**config.mk**
```make
export PLATFORM = asap7
export DESIGN_NAME = traffic_light_timed_controller
export DESIGN_NICKNAME = d
export VERILOG_FILES = /design/src/rtl/traffic_light_timed_controller.sv
export SDC_FILE = /design/constraint.sdc
export NUM_CORES = 1
export LEC_CHECK = 0
export ABC_AREA = 1
export BUFFER_PORTS_ARGS = -buffer_cell BUFx2_ASAP7_75t_R
export CORE_MARGIN = 1
export CORE_UTILIZATION = 46
export CORNER = WC
export DETAILED_ROUTE_END_ITERATION = 7
export GPL_TIMING_DRIVEN = 0
export PLACE_DENSITY = 0.69
export RECOVER_POWER = 25
export SYNTH_ARGS = -nofsm -noshare
export SYNTH_HDL_FRONTEND = slang
export SYNTH_SLANG_ARGS = --single-unit
```
**constraint.sdc**
```tcl
# times in ps, capacitances in fF
create_clock -name clk -period 550 [get_ports clk]
set_input_delay 110 -clock clk [delete_from_list [all_inputs] [get_ports clk]]
set_output_delay 110 -clock clk [all_outputs]
set_load 2 [all_outputs]
```
**src/rtl/traffic_light_timed_controller.sv**
```systemverilog
// Timed highway/country-road intersection controller.
// A six-phase Moore machine drives both light heads from the registered
// phase only; the country sensor X affects nothing but the next phase.
// Each phase has a saturating elapsed-cycle counter that restarts whenever
// the phase changes, and all timing decisions are taken from that counter.
module traffic_light_timed_controller #(
   parameter int CNT_W           = 8,
   parameter int HWY_MIN_GREEN   = 20,
   parameter int YELLOW_TIME     = 4,
   parameter int ALL_RED_TIME    = 2,
   parameter int CNTRY_MIN_GREEN = 5,
   parameter int CNTRY_MAX_GREEN = 15
) (
   input  logic             clk,
   input  logic             clear,
   input  logic             X,
   output logic [1:0]       hwy,
   output logic [1:0]       cntry,
   output logic [2:0]       phase,
   output logic [CNT_W-1:0] elapsed
);

   typedef enum logic [2:0] {
      HG  = 3'd0,
      HY  = 3'd1,
      AR1 = 3'd2,
      CG  = 3'd3,
      CY  = 3'd4,
      AR2 = 3'd5
   } state_e;

   localparam logic [1:0] RED    = 2'd0;
   localparam logic [1:0] YELLOW = 2'd1;
   localparam logic [1:0] GREEN  = 2'd2;

   // Last elapsed value of each phase (durations are counted from zero).
   localparam logic [CNT_W-1:0] HWY_MIN_LAST = CNT_W'(HWY_MIN_GREEN - 1);
   localparam logic [CNT_W-1:0] YELLOW_LAST  = CNT_W'(YELLOW_TIME - 1);
   localparam logic [CNT_W-1:0] ALL_RED_LAST = CNT_W'(ALL_RED_TIME - 1);
   localparam logic [CNT_W-1:0] CMIN_LAST    = CNT_W'(CNTRY_MIN_GREEN - 1);
   localparam logic [CNT_W-1:0] CMAX_LAST    = CNT_W'(CNTRY_MAX_GREEN - 1);
   localparam logic [CNT_W-1:0] CNT_SAT      = '1;

   // The state register is kept as a plain 3-bit vector so that the two
   // unused codes can exist and be recovered from.
   logic [2:0]       state_q;
   state_e           state_d;
   logic [CNT_W-1:0] elapsed_q;
   logic [CNT_W-1:0] elapsed_d;

   // Phase sequencing: each phase leaves on its own elapsed/sensor rule,
   // and any unused code falls back to highway green.
   always_comb begin
      state_d = state_e'(state_q);
      case (state_q)
         HG:  if (X && (elapsed_q >= HWY_MIN_LAST))   state_d = HY;
         HY:  if (elapsed_q == YELLOW_LAST)           state_d = AR1;
         AR1: if (elapsed_q == ALL_RED_LAST)          state_d = CG;
         CG:  if ((!X && (elapsed_q >= CMIN_LAST)) ||
                  (elapsed_q == CMAX_LAST))           state_d = CY;
         CY:  if (elapsed_q == YELLOW_LAST)           state_d = AR2;
         AR2: if (elapsed_q == ALL_RED_LAST)          state_d = HG;
         default:                                     state_d = HG;
      endcase
   end

   // Elapsed counter restarts on entry to a new phase and sticks at its
   // maximum while a phase (normally highway green) is held indefinitely.
   always_comb begin
      elapsed_d = elapsed_q;
      if (state_d != state_q) begin
         elapsed_d = '0;
      end else if (elapsed_q != CNT_SAT) begin
         elapsed_d = elapsed_q + CNT_W'(1);
      end
   end

   // State and counter registers; clear overrides any pending transition.
   always_ff @(posedge clk) begin
      if (clear) begin
         state_q   <= HG;
         elapsed_q <= '0;
      end else begin
         state_q   <= state_d;
         elapsed_q <= elapsed_d;
      end
   end

   // Light decoding from the registered phase only; unused codes show
   // highway green so the intersection never goes dark or conflicting.
   always_comb begin
      hwy   = GREEN;
      cntry = RED;
      case (state_q)
         HG:  begin hwy = GREEN;  cntry = RED;    end
         HY:  begin hwy = YELLOW; cntry = RED;    end
         AR1: begin hwy = RED;    cntry = RED;    end
         CG:  begin hwy = RED;    cntry = GREEN;  end
         CY:  begin hwy = RED;    cntry = YELLOW; end
         AR2: begin hwy = RED;    cntry = RED;    end
         default: begin hwy = GREEN; cntry = RED; end
      endcase
   end

   assign phase   = state_q;
   assign elapsed = elapsed_q;

endmodule

```
==> flow_summary_export.csv, run 1 <==
group,metric,value,unit
placed_design,hpwl,194.5,um
outcome,status,"complete, no violations",
power,pwr-share-seq,52.4,%
floorplan,io-pin-count,18,
cells_and_area,nFillCells,156,
clocking,cts_tree,"built",
sta,slew_headroom,58.89,%
power,power_switching,10.55,uW
worst_setup_path,rr_worst_depth,7,
grt,grtUsageTotal,5.515,%
sta,setup_violations,0,
cells_and_area,drive_gt1_share,36.22,%
detailed_routing,drc,0,
placed_design,portBuffers,17,
sta,period_share,81.01,%
cells_and_area,stdcell_count,165,
detailed_routing,post_drt_wl_per_cell,1.406,um
power,clock_power_share,31.0,%
sta,min_period,445.6,ps
worst_setup_path,crit_type,"reg2reg",
power,ir_drop,1.030,mV
worst_setup_path,crit_arrival,493,ps
sta,max_freq,2244,MHz
logic_synthesis,syn-num-nets,109,
job,max_cap_viol_count,0,
worst_hold_path,hp-class,"in2reg",
power,p_int,27.28,uW
placed_design,place_ws,109.3,ps
clocking,numCtsBuffers,3,
clocking,cts_buffer_depth,2,
power,power.density,2364,nW/um^2
clocking,postCtsSetupRepairBufs,0,
logic_synthesis,syn-cell-area,13.50,um^2
worst_setup_path,worstReg2RegStart,"elapsed[7]$_SDFFE_PP0P_",
power,combPwrFrac,16.6,%
clocking,clockRootBuffer,"BUFx2",
sta,finalSetupTns,0,ps
logic_synthesis,synth_cell_types,26,
floorplan,num_rows,19,
worst_hold_path,worstHoldEndpoint,"phase[0]$_SDFF_PP0_",
sta,worstMarginPinSlew,131.6,ps
cells_and_area,finalNetCount,131,
worst_setup_path,r2r_setup_slack,104,ps
clocking,postCtsHoldBufs,0,
floorplan,initial_utilization,49.23,%
worst_setup_path,cp_max_fo,8,
worst_setup_path,endpoint_kind,"register",
clocking,clk_pin_slew_worst_paths,33,ps
floorplan,core-area,27.43,um^2
grt,grt_pass1_vias,959,
sta,rsz0062_at_grt,"no",
detailed_routing,num_vias,967,
detailed_routing,drt_iter0_markers,47,
grt,grt_max_degree,9,
detailed_routing,via_per_inst,5.861,
grt,grt_pass1_wl,414,um
cells_and_area,area_delta_synth_final,19.22,%
logic_synthesis,syn_inst,106,
sta,final_hold_viol_count,0,
logic_synthesis,ys_seq_area_share,23.76,%
clocking,cts_resized,0,
floorplan,die-area,55.01,um^2
detailed_routing,ant_nets,0,
placed_design,dp_cells,161,
clocking,cts.htree.levels,1,
logic_synthesis,avgSynthCellArea,0.1274,um^2
placed_design,gp_congestion,0.4670,
logic_synthesis,synthFlopType,"DFFHQNx1",
sta,finalMaxSlewViolations,0,
sta,setup_slack,104.4,ps
worst_hold_path,hold_start,"clear",
power,power.leakage,0.2179,uW
clocking,clock_latency,59,ps
grt,grt-ovfl-total,0,
clocking,clock_sinks,11,
logic_synthesis,yosysWarnings,1,
cells_and_area,antennaDiodeCount,0,
floorplan,chipHeight,7.417,um
worst_setup_path,r2r_end,"elapsed[0]$_SDFFE_PP0P_",
cells_and_area,post-route-util,58.69,%
logic_synthesis,synthArstFlopShare,0,%
worst_setup_path,critPathLaunchType,"register",
power,swShare,27.72,%
detailed_routing,drtPass1Iterations,2,
detailed_routing,wirelength,232,um
worst_hold_path,hold_depth,3,
logic_synthesis,ys_seq_elements,11,
sta,fin_skew,4.335,ps
floorplan,die_w,7.417,um
worst_setup_path,cp.required,598,ps
[how the worst max path moves through the flow]
stage / start / endpoint / cells after the start
after global placement: elapsed[0]$_SDFFE_PP0P_ / elapsed[0]$_SDFFE_PP0P_ / 7
after CTS: elapsed[7]$_SDFFE_PP0P_ / elapsed[0]$_SDFFE_PP0P_ / 7
final: elapsed[7]$_SDFFE_PP0P_ / elapsed[0]$_SDFFE_PP0P_ / 7
after global routing: elapsed[7]$_SDFFE_PP0P_ / elapsed[0]$_SDFFE_PP0P_ / 9
after floorplan: elapsed[0]$_SDFFE_PP0P_ / elapsed[0]$_SDFFE_PP0P_ / 7
after detailed placement: elapsed[0]$_SDFFE_PP0P_ / elapsed[0]$_SDFFE_PP0P_ / 7
[through the flow]
stage                     hold slack (ps)  instance area [um^2]  power (uW)
after detailed placement            125.9                 15.85       27.21
after CTS                           87.17                 16.14       38.45
after global placement              124.8                 15.85       27.14
after floorplan                     119.4                 13.50       25.90
final                               88.20                 16.10       38.05
after global routing                87.20                 16.10       39.40
[sequential cells by signal, indices dropped and copies added, names as in the netlist]
signal	cells
elapsed	8
phase	3
[Yosys cell counts (2+ instances only)]
library cell / n / area, um^2
INVx1: 11 / 0.4811
OAI21x1: 7 / 0.8165
INVx2: 3 / 0.1750
NAND2x1: 10 / 0.8748
OA21x2: 5 / 0.5103
NOR3x1: 2 / 0.3208
NAND2x2: 3 / 0.4374
AND2x2: 5 / 0.4374
XOR2x2: 2 / 0.3208
AOI211x1: 9 / 1.575
OR3x1: 2 / 0.1750
DFFHQNx1: 11 / 3.208
INVx3: 2 / 0.1458
NOR2x1: 9 / 0.7873
AND3x1: 5 / 0.4374
NAND3x1: 6 / 0.9623
AO21x1: 5 / 0.4374
[power groups by stage]
stage	logic, uW	clock network [uW]	registers, uW
floorplan	5.20	0	20.7
global placement	6.41	0	20.7
detailed placement	6.46	0	20.7
CTS	6.49	11.9	20.1
global route	6.75	12.7	19.9
finish	6.32	11.8	19.9
[placed cells by master (no fill, tap or decap), types with 2 or more instances in the layout]
master,synthesis,final
AOI211x1,9,9
NAND3x1,6,6
AO21x1,5,5
INVx1,11,13
NOR3x1,2,2
DFFHQNx1,11,11
XOR2x2,2,2
NAND2x2,3,3
OAI21x1,7,7
AND3x1,5,5
NOR2x1,9,9
OA21x2,5,5
OR3x1,2,2
AND2x2,5,5
BUFx2,1,22
INVx2,3,2
NAND2x1,10,10
[final cells by class]
cell class	count	area [um^2]	share of cell area (%)
Tap cell	38	1.108	6.884
Inverter	17	0.8456	5.254
Buffer	2	0.2187	1.359
Timing Repair Buffer	17	1.239	7.699
Clock buffer	4	0.2916	1.812
Multi-Input combinational cell	76	9.185	57.07
Sequential cell	11	3.208	19.93
[metal layers]
metal / vias to the layer above / global-route usage (%) / wire [um]
M3: 43 / 10.17 / 109
M5: 0 / 2.069 / 9
M7: - / 0 / 0
M1: 394 / - / -
M4: 12 / 1.739 / 19
M2: 518 / 12.97 / 94
M6: 0 / 0 / 0
[cells by family (layout without fill, tap and decap cells)]
family / Yosys count / in the layout / share of synthesized area (%)
xor+xnor: 2 / 2 / 2.376
compound gates: 29 / 29 / 27.43
buf+inv: 19 / 40 / 8.207
flops: 11 / 11 / 23.76
simple gates: 45 / 45 / 38.23
[critical path, cell delays in order (launching register included)]
cell and delay (ps):
DFFHQNx1 121, NAND2x2 42, NOR2x2 39, AO21x2 56
NAND3x2 30, NAND2x1 25, OAI21x1 66, AOI211x1 53
Power figures use the tool's default switching activity.
==> inputs of run 2 (changes only) <==
==> constraint.sdc (replaced) <==
# times in ps, capacitances in fF
create_clock -name clk -period 450 [get_ports clk]
set_input_delay 90 -clock clk [delete_from_list [all_inputs] [get_ports clk]]
set_output_delay 90 -clock clk [all_outputs]
set_load 2 [all_outputs]
==> run 2 against run 1 <==
  * Final cell count up 2.4%
  * Sequential share of layout area down 0.59 points
  * Non-clock buffer count up 4
  * Via count up 1.4%
  * Clock-buffer cell count unchanged
  * Largest power group unchanged
==> flow_summary_export.csv, run 2 (same netlist as run 1, synthesis figures left out) <==
group,metric,value,unit
cells_and_area,finalNetCount,135,
worst_setup_path,crit_path_cell_trace,"INVx4, AND3x1, BUFx6f, OAI21x1, NAND2x1, NOR2x1, NAND2x1, OAI21x1, BUFx6f, AOI211x1",
clocking,postCtsHoldBufs,0,
worst_setup_path,critPathLaunchType,"register",
worst_setup_path,cp.required,485,ps
sta,final_hold_viol_count,0,
cells_and_area,antennaDiodeCount,0,
grt,grt_pass1_vias,959,
floorplan,core-area,27.43,um^2
grt,grt-ovfl-total,0,
grt,grt_pass1_wl,414,um
cells_and_area,post-route-util,60.77,%
sta,rsz0062_at_grt,"no",
sta,max_freq,2352,MHz
clocking,cts_buffer_depth,2,
floorplan,initial_utilization,49.23,%
floorplan,io-pin-count,18,
sta,setup_violations,0,
power,power.density,2808,nW/um^2
detailed_routing,via_per_inst,5.805,
sta,fin_skew,4.076,ps
cells_and_area,layout_common_cells,"25 x BUFx2, 13 x INVx1, 10 x NAND2x1, 10 x DFFHQNx1, 9 x AOI211x1",
sta,setup_slack,24.74,ps
worst_hold_path,hp-class,"in2reg",
floorplan,die-area,55.01,um^2
power,fin_total_pwr,46.80,uW
power,power.leakage,0.2313,uW
cells_and_area,mostFrequentLayoutCell,"BUFx2",
worst_setup_path,cp_top_family,"flip-flops",
detailed_routing,ant_nets,0,
sta,period_share,94.50,%
floorplan,chipHeight,7.417,um
cells_and_area,largest_reg_flops,8,
sta,finalMaxSlewViolations,0,
sta,worstMarginPinSlew,130.0,ps
worst_setup_path,critPathBufInv,3,
floorplan,num_rows,19,
detailed_routing,wirelength,237,um
worst_setup_path,crit_type,"reg2reg",
worst_setup_path,slowest_stage,"DFFHQNx1",
sta,slew_headroom,59.39,%
cells_and_area,stdcell_count,169,
worst_setup_path,slowest_delay,119,ps
placed_design,gp_congestion,0.4670,
job,max_cap_viol_count,0,
placed_design,dp_cells,161,
worst_setup_path,crit_arrival,460,ps
cells_and_area,drive_gt1_share,40.46,%
worst_setup_path,endpoint_kind,"register",
clocking,cts_tree,"built",
clocking,clk_pin_slew_worst_paths,31,ps
cells_and_area,nFillCells,150,
cells_and_area,regArea,3.222,um^2
sta,finalSetupTns,0,ps
placed_design,portBuffers,17,
detailed_routing,num_vias,981,
worst_setup_path,cp_max_fo,8,
outcome,status,"complete, no violations",
grt,grt_max_degree,9,
clocking,clock_latency,59,ps
detailed_routing,drt_iter0_markers,42,
placed_design,place_ws,9.329,ps
detailed_routing,drc,0,
worst_setup_path,r2r_setup_slack,25,ps
detailed_routing,post_drt_wl_per_cell,1.402,um
cells_and_area,multi_input_area,9.375,um^2
clocking,clockRootBuffer,"BUFx2",
power,ir_drop,1.259,mV
floorplan,die_w,7.417,um
cells_and_area,area_delta_synth_final,23.43,%
placed_design,hpwl,194.5,um
grt,grtUsageTotal,5.515,%
clocking,cts.htree.levels,1,
sta,min_period,425.3,ps
clocking,numCtsBuffers,3,
detailed_routing,drtPass1Iterations,2,
clocking,clock_sinks,11,
## run 2: path summary, 6_finish.rpt
kind / cells past startpoint / from / endpoint
max: 10 / phase[0]$_SDFF_PP0_ / elapsed[3]$_SDFFE_PP0P_
min: 3 / clear / phase[0]$_SDFF_PP0_
max reg2reg: 10 / phase[0]$_SDFF_PP0_ / elapsed[3]$_SDFFE_PP0P_
min reg2reg: 2 / elapsed[7]$_SDFFE_PP0P_ / elapsed[4]$_SDFFE_PP0P_
## run 2: worst register-to-register path: cells and delay by family, from the launching register on
kind | cells | stage delay (ps)
AO/OA/AOI/OAI | 3 | 62
flip-flops | 1 | 119
buffers and inverters | 3 | 104
AND/OR/NAND/NOR | 4 | 117
## run 2: area by class of cell
type                    count  area share, %
plain buffers               2          1.312
clock buffers               4          1.750
inverters                  17          5.074
multi-input cells          76          56.26
flip-flops and latches     11          19.34
well taps                  38          6.649
repair buffers             21          9.624
## run 2: layer usage
layer	vias up	wire length, um	track usage [%]	share of wire [%]
M1	402	-	-	-
M2	522	98	12.97	41
M3	45	111	10.17	47
M4	12	17	1.739	7.2
M5	0	9	2.069	3.8
M6	0	0	0	0
M7	-	0	0	0
## run 2: power by group
group | switching (uW) | internal (uW) | leakage (uW)
registers | 0.879 | 23.6 | 0.0288
logic | 4.84 | 2.81 | 0.199
clock network | 7.41 | 7.00 | 0.00377
total | 13.1 | 33.4 | 0.231
## run 2: per-stage QoR
step,hold slack [ps],cell area [um^2]
floorplan,110.1,13.50
global placement,124.8,15.85
detailed placement,125.9,15.85
CTS,67.17,16.14
global route,67.20,16.66
finish,68.26,16.66
## run 2: repair_timing
item,CTS,global route
endpoints found under the setup margin,0,8
gates resized for setup,0,3
setup buffers,0,4
==> inputs of run 3 (changes only) <==
--- a/config.mk
+++ b/config.mk
@@ -7,6 +7,7 @@
 export LEC_CHECK = 0
 export ABC_AREA = 1
 export BUFFER_PORTS_ARGS = -buffer_cell BUFx2_ASAP7_75t_R
+export CORE_ASPECT_RATIO = 1.25
 export CORE_MARGIN = 1
 export CORE_UTILIZATION = 46
 export CORNER = WC
==> run 3 against run 2 <==
  * Combinational power decreased by 1%
  * Global-route usage up 0.18 points
  * Via count is 2.3% lower
  * Sequential power about the same
  * Wire length is 1.7% higher
  * Critical path type unchanged
  * Highest routed layer unchanged
==> flow_summary_export.csv, run 3 (same netlist as run 1, synthesis figures left out) <==
group,metric,value,unit
outcome,status,"complete, no violations",
power,ir_drop,1.321,mV
worst_setup_path,slowest_delay,110,ps
grt,grt_pass1_wl,412,um
worst_hold_path,hp-class,"in2reg",
worst_setup_path,critPathLaunchType,"register",
floorplan,die_w,6.845,um
cells_and_area,drive_gt1_share,39.23,%
sta,slew_headroom,57.55,%
job,max_cap_viol_count,0,
detailed_routing,wl_m4,11,um
placed_design,hpwl,201.8,um
detailed_routing,m2Wirelength,89,um
placed_design,gp_congestion,0.4762,
power,power_switching,13.23,uW
clocking,cts_buffer_depth,2,
detailed_routing,drt_iter0_markers,25,
detailed_routing,ant_nets,0,
placed_design,portBuffers,17,
grt,grt_pass1_vias,945,
floorplan,die-area,55.14,um^2
grt,grt-ovfl-total,0,
power,pwr-share-seq,52.5,%
worst_setup_path,endpoint_kind,"register",
cells_and_area,area_delta_synth_final,23.33,%
sta,min_period,434.9,ps
power,fin_total_pwr,46.86,uW
detailed_routing,wirelength,241,um
clocking,clk_pin_slew_worst_paths,34,ps
clocking,numCtsBuffers,3,
power,combPwrFrac,16.5,%
floorplan,chipHeight,8.056,um
sta,period_share,96.65,%
power,clock_power_share,31.0,%
grt,grt_max_degree,9,
clocking,cts.htree.levels,1,
power,power.leakage,0.2281,uW
worst_setup_path,slowest_stage,"DFFHQNx1",
clocking,clock_latency,60,ps
cells_and_area,largest_reg_flops,8,
detailed_routing,num_vias,958,
grt,grtUsageTotal,5.690,%
sta,finalSetupTns,0,ps
worst_setup_path,cp_max_fo,8,
power,swShare,28.24,%
sta,finalMaxSlewViolations,0,
floorplan,core-area,28.55,um^2
clocking,clockRootBuffer,"BUFx2",
sta,rsz0062_at_grt,"no",
clocking,postCtsHoldBufs,0,
worst_setup_path,cp.required,498,ps
cells_and_area,finish.instance_area,16.65,um^2
sta,worstMarginPinSlew,135.8,ps
detailed_routing,drc,0,
detailed_routing,drtPass1Iterations,2,
floorplan,io-pin-count,18,
worst_setup_path,crit_type,"reg2reg",
detailed_routing,via_per_inst,5.506,
placed_design,placed_cell_area,16.02,um^2
cells_and_area,mostFrequentLayoutCell,"BUFx2",
sta,setup_violations,0,
cells_and_area,antennaDiodeCount,0,
cells_and_area,finalNetCount,134,
worst_setup_path,crit_arrival,482,ps
worst_setup_path,critPathMostFrequentCell,"NAND2x1",
detailed_routing,dr_wl_m3,128,um
worst_setup_path,crit_path_cell_trace,"NAND2x2, NOR3x1, NAND2x1, NAND2x1, NAND2x1, NOR2x1, NAND3x1, AOI211x1",
power,power.density,2815,nW/um^2
clocking,cts_tree,"built",
sta,fin_skew,6.034,ps
sta,final_hold_viol_count,0,
floorplan,initial_utilization,47.29,%
floorplan,num_rows,22,
clocking,clock_sinks,11,
worst_setup_path,r2r_setup_slack,15,ps
cells_and_area,layout_common_cells,"23 x BUFx2, 12 x INVx1, 11 x DFFHQNx1, 10 x NAND2x1, 9 x AOI211x1",
sta,max_freq,2299,MHz
power,p_int,33.40,uW
detailed_routing,post_drt_wl_per_cell,1.385,um
-- run 3: cell count changes in the layout (fill, tap and decap cells not counted), sizes merged --
cell / delta
BUF: -1
-- run 3: what timing repair did --
action / in CTS / in global routing
gates resized for setup: 0 / 1
setup endpoints to repair: 5 / 4
cloned: 0 / 0
setup buffers: 2 / 1
pin swaps: 0 / 1
-- run 3: area by class of cell --
type                            count  area, um^2
Tap cell                           44       1.283
Fill cell                         183       11.90
Buffer                              2      0.2187
Clock buffer                        4      0.2916
Multi-Input combinational cell     76       9.244
Inverter                           17      0.8602
Sequential cell                    11       3.208
Timing Repair Buffer               20       1.545
-- run 3: per-layer routing --
| metal | GRT usage [%] | part of all wire, % | vias to the layer above |
|---|---|---|---|
| M1 | - | - | 400 |
| M2 | 11.61 | 37 | 505 |
| M3 | 11.89 | 53 | 38 |
| M4 | 1.176 | 4.6 | 15 |
| M5 | 2.900 | 5.0 | 0 |
| M6 | 0 | 0 | 0 |
| M7 | 0 | 0 | - |
-- run 3: critical path: cells and delay by family (launching register included) --
| family | cells | cell delay (ps) |
|---|---|---|
| DFF | 1 | 110 |
| AOI/OAI and AO/OA | 1 | 45 |
| and+or+nand+nor | 7 | 263 |
-- run 3: power groups by stage --
stage / logic (uW) / registers (uW) / clock network (uW)
after detailed placement: 7.80 / 25.4 / 0
after floorplan: 6.32 / 25.3 / 0
after global placement: 7.73 / 25.3 / 0
after global routing: 8.19 / 24.6 / 15.3
final: 7.75 / 24.6 / 14.5
after CTS: 7.83 / 24.5 / 14.5
-- run 3: through the flow --
step	std cells	utilization (%)	hold WS (ps)	setup slack (ps)
6_report	174	58.32	70.23	15.09
2_1_floorplan	106	-	110.1	44.83
3_3_place_gp	167	56.13	123.3	10.68
5_1_grt	174	58.32	68.99	2.776
3_5_place_dp	167	56.13	127.8	5.343
4_1_cts	173	57.71	68.69	4.194
-- run 3: final timing paths --
check | to | depth (start not counted) | from
max reg2reg | elapsed[7]$_SDFFE_PP0P_ | 8 | elapsed[4]$_SDFFE_PP0P_
min reg2reg | elapsed[5]$_SDFFE_PP0P_ | 3 | elapsed[5]$_SDFFE_PP0P_
min | phase[0]$_SDFF_PP0_ | 3 | clear
max | elapsed[7]$_SDFFE_PP0P_ | 8 | elapsed[4]$_SDFFE_PP0P_
